`config.mk`:
```
export PLATFORM = ihp-sg13g2
export DESIGN_NAME = pwm_capture
export DESIGN_NICKNAME = d
export VERILOG_FILES = /design/src/rtl/pwm_capture.sv
export SDC_FILE = /design/constraint.sdc
export NUM_CORES = 1
export LEC_CHECK = 0
export ABC_AREA = 1
export BUFFER_PORTS_ARGS = -buffer_cell sg13g2_buf_2
export CORE_MARGIN = 24
export CORE_UTILIZATION = 44
export CTS_BUF_LIST = sg13g2_buf_8 sg13g2_buf_16
export CTS_CLUSTER_DIAMETER = 40
export DETAILED_ROUTE_END_ITERATION = 10
export PLACE_DENSITY = 0.7
export SETUP_SLACK_MARGIN = 0.4
export SLEW_MARGIN = 20
export SYNTH_ARGS = -nofsm -noshare
export SYNTH_HDL_FRONTEND = slang
export SYNTH_SLANG_ARGS = --single-unit
```
`constraint.sdc`:
```
create_clock -name clk_16mhz -period 3.93 [get_ports clk_16mhz]
set_clock_uncertainty 0.2 [all_clocks]
set_input_delay 0.1965 -clock clk_16mhz [delete_from_list [all_inputs] [get_ports clk_16mhz]]
set_output_delay 0.1965 -clock clk_16mhz [all_outputs]
set_load 0.01 [all_outputs]
```
`src/rtl/pwm_capture.sv`:
```
// rtl/pwm_capture.sv - measures PWM period, high time and duty; flags a stuck input.
// Define PWM_CAPTURE_DUTY_EN to build the iterative duty divider (valid then lags publish by 8).
module pwm_capture #(
  parameter  int CLK_FREQUENCY     = 16_000_000,
  parameter  int MIN_PWM_FREQUENCY = 1_000,
  localparam int MAX_COUNT         = CLK_FREQUENCY / MIN_PWM_FREQUENCY,
  localparam int COUNT_BITS        = $clog2(MAX_COUNT + 1)
) (
  input  logic                  clk_16mhz,
  input  logic                  reset,
  input  logic                  pwm_in,
  output logic [COUNT_BITS-1:0] period,
  output logic [COUNT_BITS-1:0] high_count,
  output logic [6:0]            duty_pct,
  output logic                  valid,
  output logic                  stuck,
  output logic                  level
);

  localparam logic [COUNT_BITS-1:0] LIMIT = COUNT_BITS'(MAX_COUNT - 1);

  typedef enum logic [1:0] {
    ST_IDLE = 2'd0,
    ST_HIGH = 2'd1,
    ST_LOW  = 2'd2
  } state_t;

  state_t                r_state;
  state_t                w_next_state;
  logic                  r_s1;
  logic                  r_s2;
  logic                  r_s3;
  logic                  w_rise;
  logic                  w_fall;
  logic                  w_at_limit;
  logic                  w_publish;
  logic                  w_capture_hi;
  logic                  w_timeout;
  logic [COUNT_BITS-1:0] r_cnt;
  logic [COUNT_BITS-1:0] r_hi_tmp;
  logic [COUNT_BITS-1:0] r_period;
  logic [COUNT_BITS-1:0] r_high_count;
  logic                  r_valid;
  logic                  r_stuck;
  logic                  r_level;

  // Chain resets high so a pin already high at reset release is not taken as a rise.
  always_ff @(posedge clk_16mhz or posedge reset) begin
    if (reset) begin
      r_s1 <= 1'b1;
      r_s2 <= 1'b1;
      r_s3 <= 1'b1;
    end else begin
      r_s1 <= pwm_in;
      r_s2 <= r_s1;
      r_s3 <= r_s2;
    end
  end

  assign w_rise     = r_s2 & ~r_s3;
  assign w_fall     = ~r_s2 & r_s3;
  assign w_at_limit = (r_cnt == LIMIT);

  always_ff @(posedge clk_16mhz or posedge reset) begin
    if (reset) begin
      r_state <= ST_IDLE;
    end else begin
      r_state <= w_next_state;
    end
  end

  // Timeout wins over a fall in HIGH so the count can never pass MAX_COUNT.
  always_comb begin
    w_next_state = r_state;
    w_publish    = 1'b0;
    w_capture_hi = 1'b0;
    w_timeout    = 1'b0;
    case (r_state)
      ST_IDLE: begin
        if (w_rise) begin
          w_next_state = ST_HIGH;
        end
      end
      ST_HIGH: begin
        if (w_at_limit) begin
          w_next_state = ST_IDLE;
          w_timeout    = 1'b1;
        end else if (w_fall) begin
          w_next_state = ST_LOW;
          w_capture_hi = 1'b1;
        end
      end
      ST_LOW: begin
        if (w_rise) begin
          w_next_state = ST_HIGH;
          w_publish    = 1'b1;
        end else if (w_at_limit) begin
          w_next_state = ST_IDLE;
          w_timeout    = 1'b1;
        end
      end
      default: begin
        w_next_state = ST_IDLE;
      end
    endcase
  end

  always_ff @(posedge clk_16mhz or posedge reset) begin
    if (reset) begin
      r_cnt        <= '0;
      r_hi_tmp     <= '0;
      r_period     <= '0;
      r_high_count <= '0;
      r_stuck      <= 1'b0;
      r_level      <= 1'b0;
    end else begin
      if (w_rise) begin
        r_cnt <= COUNT_BITS'(1);
      end else if (r_state != ST_IDLE) begin
        r_cnt <= r_cnt + COUNT_BITS'(1);
      end
      if (w_capture_hi) begin
        r_hi_tmp <= r_cnt;
      end
      if (w_publish) begin
        r_period     <= r_cnt;
        r_high_count <= r_hi_tmp;
      end
      if (w_timeout) begin
        r_stuck <= 1'b1;
        r_level <= r_s2;
      end else if (w_rise) begin
        r_stuck <= 1'b0;
      end
    end
  end

`ifdef PWM_CAPTURE_DUTY_EN
  localparam int NUM_BITS = COUNT_BITS + 7;

  logic [NUM_BITS-1:0] w_num;
  logic [NUM_BITS-1:0] w_trial;
  logic                w_ge;
  logic [NUM_BITS-1:0] r_rem;
  logic [NUM_BITS-1:0] r_dsh;
  logic [5:0]          r_quo;
  logic [6:0]          r_duty;
  logic [2:0]          r_div_left;

  // Quotient is at most 100, so seven trial subtractions of period<<6..period<<0 suffice.
  assign w_num   = NUM_BITS'(r_hi_tmp) * NUM_BITS'(100);
  assign w_ge    = (r_rem >= r_dsh);
  assign w_trial = r_rem - r_dsh;

  always_ff @(posedge clk_16mhz or posedge reset) begin
    if (reset) begin
      r_rem      <= '0;
      r_dsh      <= '0;
      r_quo      <= '0;
      r_duty     <= '0;
      r_div_left <= '0;
      r_valid    <= 1'b0;
    end else begin
      r_valid <= 1'b0;
      if (w_publish) begin
        r_rem      <= w_num;
        r_dsh      <= NUM_BITS'(r_cnt) << 6;
        r_quo      <= '0;
        r_div_left <= 3'd7;
      end else if (r_div_left != 3'd0) begin
        if (w_ge) begin
          r_rem <= w_trial;
        end
        r_dsh      <= r_dsh >> 1;
        r_quo      <= {r_quo[4:0], w_ge};
        r_div_left <= r_div_left - 3'd1;
        if (r_div_left == 3'd1) begin
          r_duty  <= {r_quo, w_ge};
          r_valid <= 1'b1;
        end
      end
    end
  end

  assign duty_pct = r_duty;
`else
  always_ff @(posedge clk_16mhz or posedge reset) begin
    if (reset) begin
      r_valid <= 1'b0;
    end else begin
      r_valid <= w_publish;
    end
  end

  assign duty_pct = 7'd0;
`endif

  assign period     = r_period;
  assign high_count = r_high_count;
  assign valid      = r_valid;
  assign stuck      = r_stuck;
  assign level      = r_level;

endmodule

```
==> out/metrics.yaml, run 1 <==
power:
  peakVddDrop_v: 0.00237
  power.static_leakage_nw: 344
  power_density_nw_per_um2: 339
clock_tree:
  cts_resized: 0
  tritoncts: "built"
  path_clk_slew_ns: 0.03
  cts_inserted_buffers: 17
  numClockSinks: 64
  max-clock-path-buffers: 2
  postCtsSetupBuffers: 0
  clk_latency_ns: 0.29
  cts_root_buf: "buf_8"
  htreeDepth: 4
sta:
  slew_violations: 0
  hold_viol_final: 0
  totalNegativeSetupSlack_ns: 0
  min_period_ns: 1.60
  tightest_slew_ns: 0.271
  fmax_mhz: 624
  rsz0062_at_grt: "false"
  period_share_pct: 40.8
  setup_ws_ns: 2.33
  slew_headroom_pct: 89.2
  setup_viol: 0
  drv_fanout: 1
  holdWs_ns: 0.0233
setup_path:
  r2r_end: "period[4]"
  slowest_stage: "nand2_1"
  worst-path-buf-inv: 4
  path_delay_family: "buffers and inverters"
  crit_required_ns: 3.89
  arrival_ns: 1.56
  path_max_fanout: 8
  path_cells: "inv_1 > nand2_2 > inv_1 > nand2_1 > buf_1 > buf_1 > o21ai_1"
  r2r_cells: 7
  end_kind: "register"
  crit_type: "reg -> reg"
  start_kind: "register"
  cp_slowest_stage_delay_ns: 0.29
  r2r-start: "r_s2"
  regToRegSetupSlack_ns: 2.33
route:
  drt_iter0_drc: 55
  route.detailed.drc: 0
  via_per_inst: 5.68
  metal2_length_um: 3870
  wirelength_um: 7320
  wl_per_cell_um: 23.4
  wl_metal3_um: 3420
  metal4WireLength_um: 31
  vias: 1779
  drt_pass1_iterations: 4
  ant_nets: 0
die:
  nWellTaps: 0
  std_cell_rows: 27
  start_util_pct: 45.2
  coreArea_sq_um: 10700
  ios: 41
  dieArea_sq_um: 23300
  die_w_um: 153
  die_y_um: 153
synth:
  synth_area_leaders: "dfrbpq_1 65%, o21ai_1 6.6%, nand2_1 6.2%"
  synthTopCellsByCount: "64 x dfrbpq_1, 41 x nand2_1, 35 x o21ai_1"
  yosysUniqueCellTypes: 21
  yosys.area.top_type_share_pct: 64.9
  syn_inst: 253
  ys_seq_area_share_pct: 64.9
  synth.cell_area_sq_um: 4830
  ys_ff_latch: 64
  synth.most_common_cell: "dfrbpq_1"
  ys.flop_type: "dfrbpq_1"
  syn_area_per_cell_sq_um: 19.1
  ys_warn_count: 1
  synth_area_leader_cell: "dfrbpq_1"
finish:
  drive_gt1_share_pct: 19.5
  nets: 318
  n_antenna_cell: 0
  num-fill-cells: 557
  area_delta_synth_final_pct: 22.4
worst_hold_path:
  min-delay-start: "r_s2"
  holdPathEnd: "r_s3"
  hold_path.class: "reg -> reg"
  min_path_cells: 0
placement:
  dp_slack_ns: 2.30
  portBuffers: 33
  place.gp.congestion: 0.497
  hpwl_um: 5560
global_route:
  grt_max_degree: 17
  grt_util_all_layers_pct: 4.67
  grt_pass1_wl_um: 12100
  grt_pass1_vias: 1932
  antenna_found_initial: 0
  grt_overflow: 0
run:
  maxCapViolCount: 0
run_status:
  failed_checks: "fanout limit"
  status: "finished, violations left"
==> where the power goes <==
group | switching (mW) | internal [mW]
combinational | 0.0975 | 0.0624
sequential | 0.0296 | 0.991
clock | 0.217 | 0.607
==> how the worst max path moves through the flow <==
| stage | startpoint | end | slack [ns] | depth (start not counted) |
|---|---|---|---|---|
| floorplan | reset | high_count[0] | 2.20 | 1 |
| global placement | r_s2 | period[4] | 2.34 | 7 |
| detailed placement | r_s2 | period[4] | 2.30 | 7 |
| CTS | r_s2 | period[4] | 2.30 | 7 |
| global route | r_s2 | period[4] | 2.16 | 7 |
| finish | r_s2 | period[4] | 2.33 | 7 |
==> kinds of logic (layout without fill, tap and decap cells) <==
kind of cell / after synthesis / after routing / synth area share [%]
flops: 64 / 64 / 64.9
simple gates: 93 / 93 / 15.7
other cells: 1 / 7 / 0.150
compound gates: 39 / 39 / 7.33
buf+inv: 42 / 96 / 6.58
mux: 14 / 14 / 5.26
==> layout make-up <==
type                    count  area (sq um)  area share (%)
clock buffers              17           749            12.7
repair buffers             53           463            7.83
multi-input cells         146          1370            23.2
tie cells                   7          50.8           0.860
flip-flops and latches     64          3140            53.1
inverters                  26           142            2.40
==> layer usage <==
layer	up-vias	track usage (%)	share of wire (%)
Metal1	981	-	-
Metal4	0	0	0.42
Metal2	794	11.4	53
Metal3	4	7.66	47
Metal5	-	0	0
==> sequential cells by signal (all words and copies together) (netlist names) <==
register,cells
high_count,14
period,14
r_cnt,14
r_hi_tmp,14
r_state,2
level,1
r_s1,1
r_s2,1
r_s3,1
stuck,1
valid,1
==> per-stage QoR <==
step / cell area (sq um) / std cells / util (%) / power, mW
6_report: 5910 / 313 / 55.3 / 2.00
5_1_grt: 5910 / 313 / 55.3 / 2.07
4_1_cts: 5910 / 313 / 55.3 / 2.02
3_5_place_dp: 5130 / 294 / 48.0 / 1.19
3_3_place_gp: 5130 / 294 / 48.0 / 1.18
2_1_floorplan: 4870 / 259 / - / 1.14
==> cells in the final DEF, fill, tap and decap left out <==
master          n
inv_1          26
nor2b_2         1
nor3_2          1
buf_16         16
nand3_1         3
buf_2          33
nand2_1        41
nor2_2          2
o21ai_1        35
nand2_2         7
dfrbpq_1       64
mux2_1         14
nand2b_1        1
nor2b_1         3
and2_1          2
buf_8           1
nor3_1         12
buf_1          18
tielo           7
nor2_1         20
dlygate4sd3_1   2
a21oi_1         4
==> what timing repair did <==
item / CTS / global route
endpoints found under the setup margin: 0 / 0
hold buffers: 2 / 0
hold endpoints to repair: 2 / 0
(Power assumes the default switching activity.)
==> inputs of run 2 (changes only) <==
==> constraint.sdc (replaced) <==
create_clock -name clk_16mhz -period 1.5 [get_ports clk_16mhz]
set_clock_uncertainty 0.2 [all_clocks]
set_input_delay 0.075 -clock clk_16mhz [delete_from_list [all_inputs] [get_ports clk_16mhz]]
set_output_delay 0.075 -clock clk_16mhz [all_outputs]
set_load 0.01 [all_outputs]
==> run 2 against run 1 <==
Effect of this change: first-iteration DRC count up 120%; highest routed layer unchanged; clock power increased to 2.7 times the previous value; die area did not move; the flow still finishes with violations (fanout limit).
==> out/metrics.yaml, run 2 (synthesis results as in run 1) <==
global_route:
  grt_overflow: 0  # unchanged
  grt_util_all_layers_pct: 5.23  # was 4.67%
  grt_max_degree: 17  # unchanged
  grt_pass1_vias: 2063  # was 1932
  antenna_found_initial: 0  # unchanged
  grt_pass1_wl_um: 13300  # was 12100 um
route:
  drt_iter0_drc: 121  # was 55
  routed.top_layer: "Metal4"  # unchanged
  metal4WireLength_um: 425  # was 31 um
  vias: 2087  # was 1779
  via_per_inst: 5.63  # was 5.68
  ant_nets: 0  # unchanged
  wl_per_cell_um: 24.4  # was 23.4 um
  metal2_length_um: 4870  # was 3870 um
  drt_pass1_iterations: 4  # unchanged
  wl_metal3_um: 3750  # was 3420 um
  wirelength_um: 9040  # was 7320 um
  route.detailed.drc: 0  # unchanged
sta:
  slew_headroom_pct: 90.9  # was 89.2%
  setup_viol: 0  # unchanged
  fmax_mhz: 811  # was 624 MHz
  slew_violations: 0  # unchanged
  period_share_pct: 82.2  # was 40.8%
  tightest_slew_ns: 0.228  # was 0.271 ns
  hold_viol_final: 0  # unchanged
  drv_fanout: 1  # unchanged
  min_period_ns: 1.23  # was 1.60 ns
  totalNegativeSetupSlack_ns: 0  # unchanged
  rsz0062_at_grt: "true"  # was false
power:
  power.static_leakage_nw: 303  # was 344 nW
  power_density_nw_per_um2: 815  # was 339 nW/um^2
  peakVddDrop_v: 0.0104  # was 0.00237 V
clock_tree:
  htreeDepth: 4  # unchanged
  clk_latency_ns: 0.29  # about the same
  cts_inserted_buffers: 17  # unchanged
  max-clock-path-buffers: 2  # unchanged
  path_clk_slew_ns: 0.03  # about the same
  numClockSinks: 64  # unchanged
  cts_root_buf: "buf_8"  # unchanged
  tritoncts: "built"  # unchanged
setup_path:
  startpoint: "r_cnt[0]"  # was r_s2
  start_kind: "register"  # unchanged
  crit_type: "reg -> reg"  # unchanged
  end_kind: "register"  # unchanged
  path_max_fanout: 5  # was 8
  arrival_ns: 1.19  # was 1.56 ns
  r2r-start: "r_cnt[0]"  # was r_s2
  crit_required_ns: 1.46  # was 3.89 ns
  r2r_end: "r_cnt[13]"  # was period[4]
  r2r_cells: 8  # was 7
  critical_path.endpoint: "r_cnt[13]"  # was period[4]
  regToRegSetupSlack_ns: 0.27  # was 2.33 ns
die:
  coreArea_sq_um: 10700  # unchanged
  start_util_pct: 45.2  # unchanged
  std_cell_rows: 27  # unchanged
  nWellTaps: 0  # unchanged
  ios: 41  # unchanged
  die_y_um: 153  # unchanged
  dieArea_sq_um: 23300  # unchanged
  die_w_um: 153  # unchanged
finish:
  area_delta_synth_final_pct: 41.2  # was 22.4%
  drive_gt1_share_pct: 36.7  # was 19.5%
  n_antenna_cell: 0  # unchanged
  layout_common_cells: "51 x dfrbpq_1, 39 x buf_2, 39 x buf_1, 35 x o21ai_1, 32 x inv_1"  # was 64 x dfrbpq_1, 41 x nand2_1, 35 x o21ai_1, 33 x buf_2, 26 x inv_1
  finalInstanceArea_sq_um: 6820  # was 5910 sq um
  num-fill-cells: 489  # was 557
  final_common_cell: "dfrbpq_1"  # unchanged
  nets: 362  # was 318
placement:
  portBuffers: 33  # unchanged
  hpwl_um: 5920  # was 5560 um
  place_area_sq_um: 5220  # was 5130 sq um
  place.gp.congestion: 0.484  # was 0.497
worst_hold_path:
  min-delay-start: "pwm_in"  # was r_s2
  hold_path.class: "in -> reg"  # was reg -> reg
  min_path_cells: 3  # was 0
run_status:
  status: "finished, violations left"  # unchanged
  failed_checks: "fanout limit"  # unchanged
run:
  maxCapViolCount: 0  # unchanged
## run 2: cell types whose count changed in the layout (fill, tap and decap cells not counted), moves of 7 or more
cell	previous run	this run
nor3_1	12	4
nand2_1	41	25
nor3_2	1	9
buf_1	18	39
inv_2	0	7
dfrbpq_2	0	13
nand2_2	7	23
nor2_2	2	9
buf_8	1	12
nor2_1	20	13
dfrbpq_1	64	51
## run 2: through the flow
step	instances	hold slack (ns)	setup WS [ns]	utilization [%]	total power, mW
6_report	371	0.0550	0.267	63.8	5.56
5_1_grt	371	0.0445	0.173	63.8	5.74
4_1_cts	359	0.0304	0.299	60.8	5.49
3_5_place_dp	303	-0.0163	0.215	48.9	3.12
3_3_place_gp	303	-0.0166	0.270	48.9	3.11
2_1_floorplan	259	-0.0742	0.386	-	2.99
## run 2: critical path, stage by stage, from the launching register on
cell and delay [ns]:
dfrbpq_2 0.19, nand2_2 0.05, nor2_2 0.09, nand3_1 0.10
buf_4 0.10, nor3_2 0.13, nand2_2 0.09, nand2_1 0.05
nor2b_1 0.11
## run 2: per-layer routing
| layer | up-vias | global-route usage, % |
|---|---|---|
| Metal1 | 1087 | - |
| Metal2 | 925 | 13.6 |
| Metal3 | 75 | 7.96 |
| Metal4 | 0 | 0.0579 |
| Metal5 | - | 0 |
## run 2: where the power goes
| part | switching (mW) | internal, mW |
|---|---|---|
| combinational | 0.320 | 0.289 |
| sequential | 0.0837 | 2.61 |
| clock | 0.632 | 1.62 |
## run 2: how the worst min path moves through the flow
stage                      end  slack [ns]
after floorplan           r_s1       -0.07
after global placement    r_s1       -0.02
after detailed placement  r_s1       -0.02
after CTS                 r_s3        0.03
after global routing      r_s1        0.04
final                     r_s1        0.06
## run 2: timing repair
action                                  in CTS  in global routing
endpoints found under the setup margin      46                 49
setup buffers                               22                 12
gates cloned                                 0                  0
hold buffers                                 3                  0
pin swaps                                   12                 18
hold endpoints to repair                    16                  0
gates resized for setup                     49                 37
## run 2: layout make-up
class                   instances  area [sq um]  share of cell area, %
inverters                      26           160                   2.34
multi-input cells             146          1510                   22.2
tie cells                       7          50.8                  0.745
clock inverters                14          76.2                   1.12
flip-flops and latches         64          3160                   46.3
repair buffers                 97          1110                   16.3
clock buffers                  17           749                   11.0
==> inputs of run 3 (changes only) <==
==> constraint.sdc (replaced) <==
create_clock -name clk_16mhz -period 1.15 [get_ports clk_16mhz]
set_clock_uncertainty 0.2 [all_clocks]
set_input_delay 0.0575 -clock clk_16mhz [delete_from_list [all_inputs] [get_ports clk_16mhz]]
set_output_delay 0.0575 -clock clk_16mhz [all_outputs]
set_load 0.01 [all_outputs]
==> run 3 against run 2 <==
Effect of this change: the run ends with hold timing, fanout limit, setup timing unresolved; design area grew 14%; die area unchanged; power grew 38%; clock power up 32%; sequential cell count unchanged.
==> out/metrics.yaml, run 3 (synthesis results as in run 1) <==
die:
  coreArea_sq_um: 10700  # unchanged
  die_w_um: 153  # unchanged
  start_util_pct: 45.2  # unchanged
  std_cell_rows: 27  # unchanged
  ios: 41  # unchanged
  die_y_um: 153  # unchanged
  nWellTaps: 0  # unchanged
  dieArea_sq_um: 23300  # unchanged
sta:
  tightest_slew_ns: 0.224  # was 0.228 ns
  min_period_ns: 1.42  # was 1.23 ns
  period_share_pct: 123  # was 82.2%
  drv_fanout: 1  # unchanged
  holdWs_ns: -0.00586  # was 0.0550 ns
  rsz0062_at_grt: "true"  # unchanged
  setup_ws_ns: -0.269  # was 0.267 ns
  hold_viol_final: 1  # was 0
  slew_violations: 0  # unchanged
  setup_viol: 25  # was 0
  slew_headroom_pct: 91.1  # was 90.9%
  fmax_mhz: 705  # was 811 MHz
power:
  p_clk_share_pct: 38.8  # was 40.5%
  cell_internal_pwr_mw: 6.14  # was 4.52 mW
  p_sw_mw: 1.56  # was 1.04 mW
  finalPower_mw: 7.70  # was 5.56 mW
  swShare_pct: 20.2  # was 18.7%
  peakVddDrop_v: 0.00850  # was 0.0104 V
  power.static_leakage_nw: 275  # was 303 nW
  power_density_nw_per_um2: 990  # was 815 nW/um^2
  p_comb_share_pct: 15.2  # was 11.0%
  power_frac_seq_pct: 46.0  # was 48.5%
placement:
  dp.cells: 332  # was 303
  place.gp.congestion: 0.492  # was 0.484
  place_area_sq_um: 5540  # was 5220 sq um
  dp_slack_ns: -0.0403  # was 0.215 ns
  hpwl_um: 5920  # about the same
  portBuffers: 33  # unchanged
worst_hold_path:
  hold_path.class: "reg -> reg"  # was in -> reg
setup_path:
  path_max_fanout: 8  # was 5
  crit_type: "reg -> reg"  # unchanged
  start_kind: "register"  # unchanged
  crit_required_ns: 1.09  # was 1.46 ns
  end_kind: "register"  # unchanged
  arrival_ns: 1.36  # was 1.19 ns
route:
  drt_pass1_iterations: 4  # unchanged
  route.detailed.drc: 0  # unchanged
  wl_metal3_um: 4680  # was 3750 um
  wirelength_um: 12300  # was 9040 um
  ant_nets: 0  # unchanged
  vias: 2464  # was 2087
  wl_per_cell_um: 28.8  # was 24.4 um
  metal4WireLength_um: 737  # was 425 um
  metal2_length_um: 6860  # was 4870 um
  drt_iter0_drc: 190  # was 121
  via_per_inst: 5.78  # was 5.63
run:
  maxCapViolCount: 0  # unchanged
global_route:
  antenna_found_initial: 0  # unchanged
  grt_max_degree: 17  # unchanged
  grt_overflow: 0  # unchanged
  grt_util_all_layers_pct: 6.15  # was 5.23%
  grt_pass1_wl_um: 15800  # was 13300 um
  grt_pass1_vias: 2345  # was 2063
clock_tree:
  clk_latency_ns: 0.29  # about the same
  path_clk_slew_ns: 0.03  # about the same
  cts_inserted_buffers: 17  # unchanged
  numClockSinks: 64  # unchanged
  max-clock-path-buffers: 2  # unchanged
  htreeDepth: 4  # unchanged
  cts_root_buf: "buf_8"  # unchanged
  tritoncts: "built"  # unchanged
finish:
  drive_gt1_share_pct: 43.2  # was 36.7%
  layout_common_cells: "83 x buf_1, 39 x dfrbpq_1, 35 x o21ai_1, 33 x nand2_2, 32 x buf_2"  # was 51 x dfrbpq_1, 39 x buf_2, 39 x buf_1, 35 x o21ai_1, 32 x inv_1
  layoutNonFillerInstCount: 426  # was 371
  area_delta_synth_final_pct: 61.0  # was 41.2%
  final_common_cell: "buf_1"  # was dfrbpq_1
  nets: 416  # was 362
  num-fill-cells: 394  # was 489
  n_antenna_cell: 0  # unchanged
  finalInstanceArea_sq_um: 7770  # was 6820 sq um
run_status:
  failed_checks: "hold timing, fanout limit, setup timing"  # was fanout limit
  status: "finished, violations left"  # unchanged
run 3: cell types whose count changed in the layout (fill, tap and decap cells not counted), moves of 6 or more:
cell / delta
buf_1: +44
buf_8: +12
dfrbpq_1: -12
dfrbpq_2: +12
nand2_1: -10
nand2_2: +10
buf_2: -7
buf_16: +6
nor2_1: -6
nor2_2: +6
run 3: worst paths after layout:
kind	startpoint	to	slack [ns]	depth (start not counted)
max	r_cnt[10]	r_hi_tmp[13]	-0.27	9
min in group asynchronous	reset	high_count[0]	0.03	3
min	r_s1	r_s2	-0.006	0
max reg2reg	r_cnt[10]	r_hi_tmp[13]	-0.27	9
min reg2reg	r_s1	r_s2	-0.006	0
max in group asynchronous	reset	r_cnt[3]	0.40	4
run 3: repair_timing:
action	4_1_cts	5_1_grt
pin swaps	13	9
endpoints found under the hold margin	30	3
gates cloned	0	0
gates resized for setup	89	47
hold buffers	2	1
setup buffers	39	20
endpoints found under the setup margin	92	146
run 3: area by class of cell:
type	count	area (sq um)	area share [%]
tie	7	50.8	0.654
sequential	64	3180	40.9
inverter	26	196	2.52
clock buffer	17	749	9.64
clock inverter	15	81.6	1.05
multi-input combinational	146	1610	20.7
timing repair buffer	151	1910	24.5
run 3: layer usage:
| layer | GRT usage, % | part of all wire, % | vias to the layer above |
|---|---|---|---|
| Metal4 | 0.251 | 6.0 | 0 |
| Metal2 | 16.6 | 56 | 1147 |
| Metal1 | - | - | 1195 |
| Metal5 | 0 | 0 | - |
| Metal3 | 8.72 | 38 | 122 |
run 3: through the flow:
step / hold slack [ns] / TNS, ns / utilization [%]
6_report: -0.00586 / -4.05 / 72.8
5_1_grt: -0.0000330 / -5.82 / 72.8
4_1_cts: -0.00381 / -0.258 / 68.4
3_5_place_dp: -0.0321 / -0.305 / 51.8
3_3_place_gp: -0.0334 / 0 / 51.8
2_1_floorplan: -0.0917 / 0 / -
run 3: worst max-delay path: stages, from the launching register on:
cell and delay (ns):
dfrbpq_2 0.19, nand3_1 0.13, nor2_2 0.11, nand2_2 0.09, nor2_2 0.11, nor2b_2 0.06
nand2_2 0.13, buf_8 0.13, nand2_2 0.05, o21ai_1 0.07
run 3: power groups by stage:
| stage | registers, mW | clock network [mW] | logic (mW) |
|---|---|---|---|
| 2_1_floorplan | 3.52 | 0 | 0.435 |
| 3_3_place_gp | 3.51 | 0 | 0.639 |
| 3_5_place_dp | 3.51 | 0 | 0.652 |
| 4_1_cts | 3.50 | 2.97 | 0.926 |
| 5_1_grt | 3.56 | 3.11 | 1.26 |
| 6_report | 3.54 | 2.98 | 1.17 |
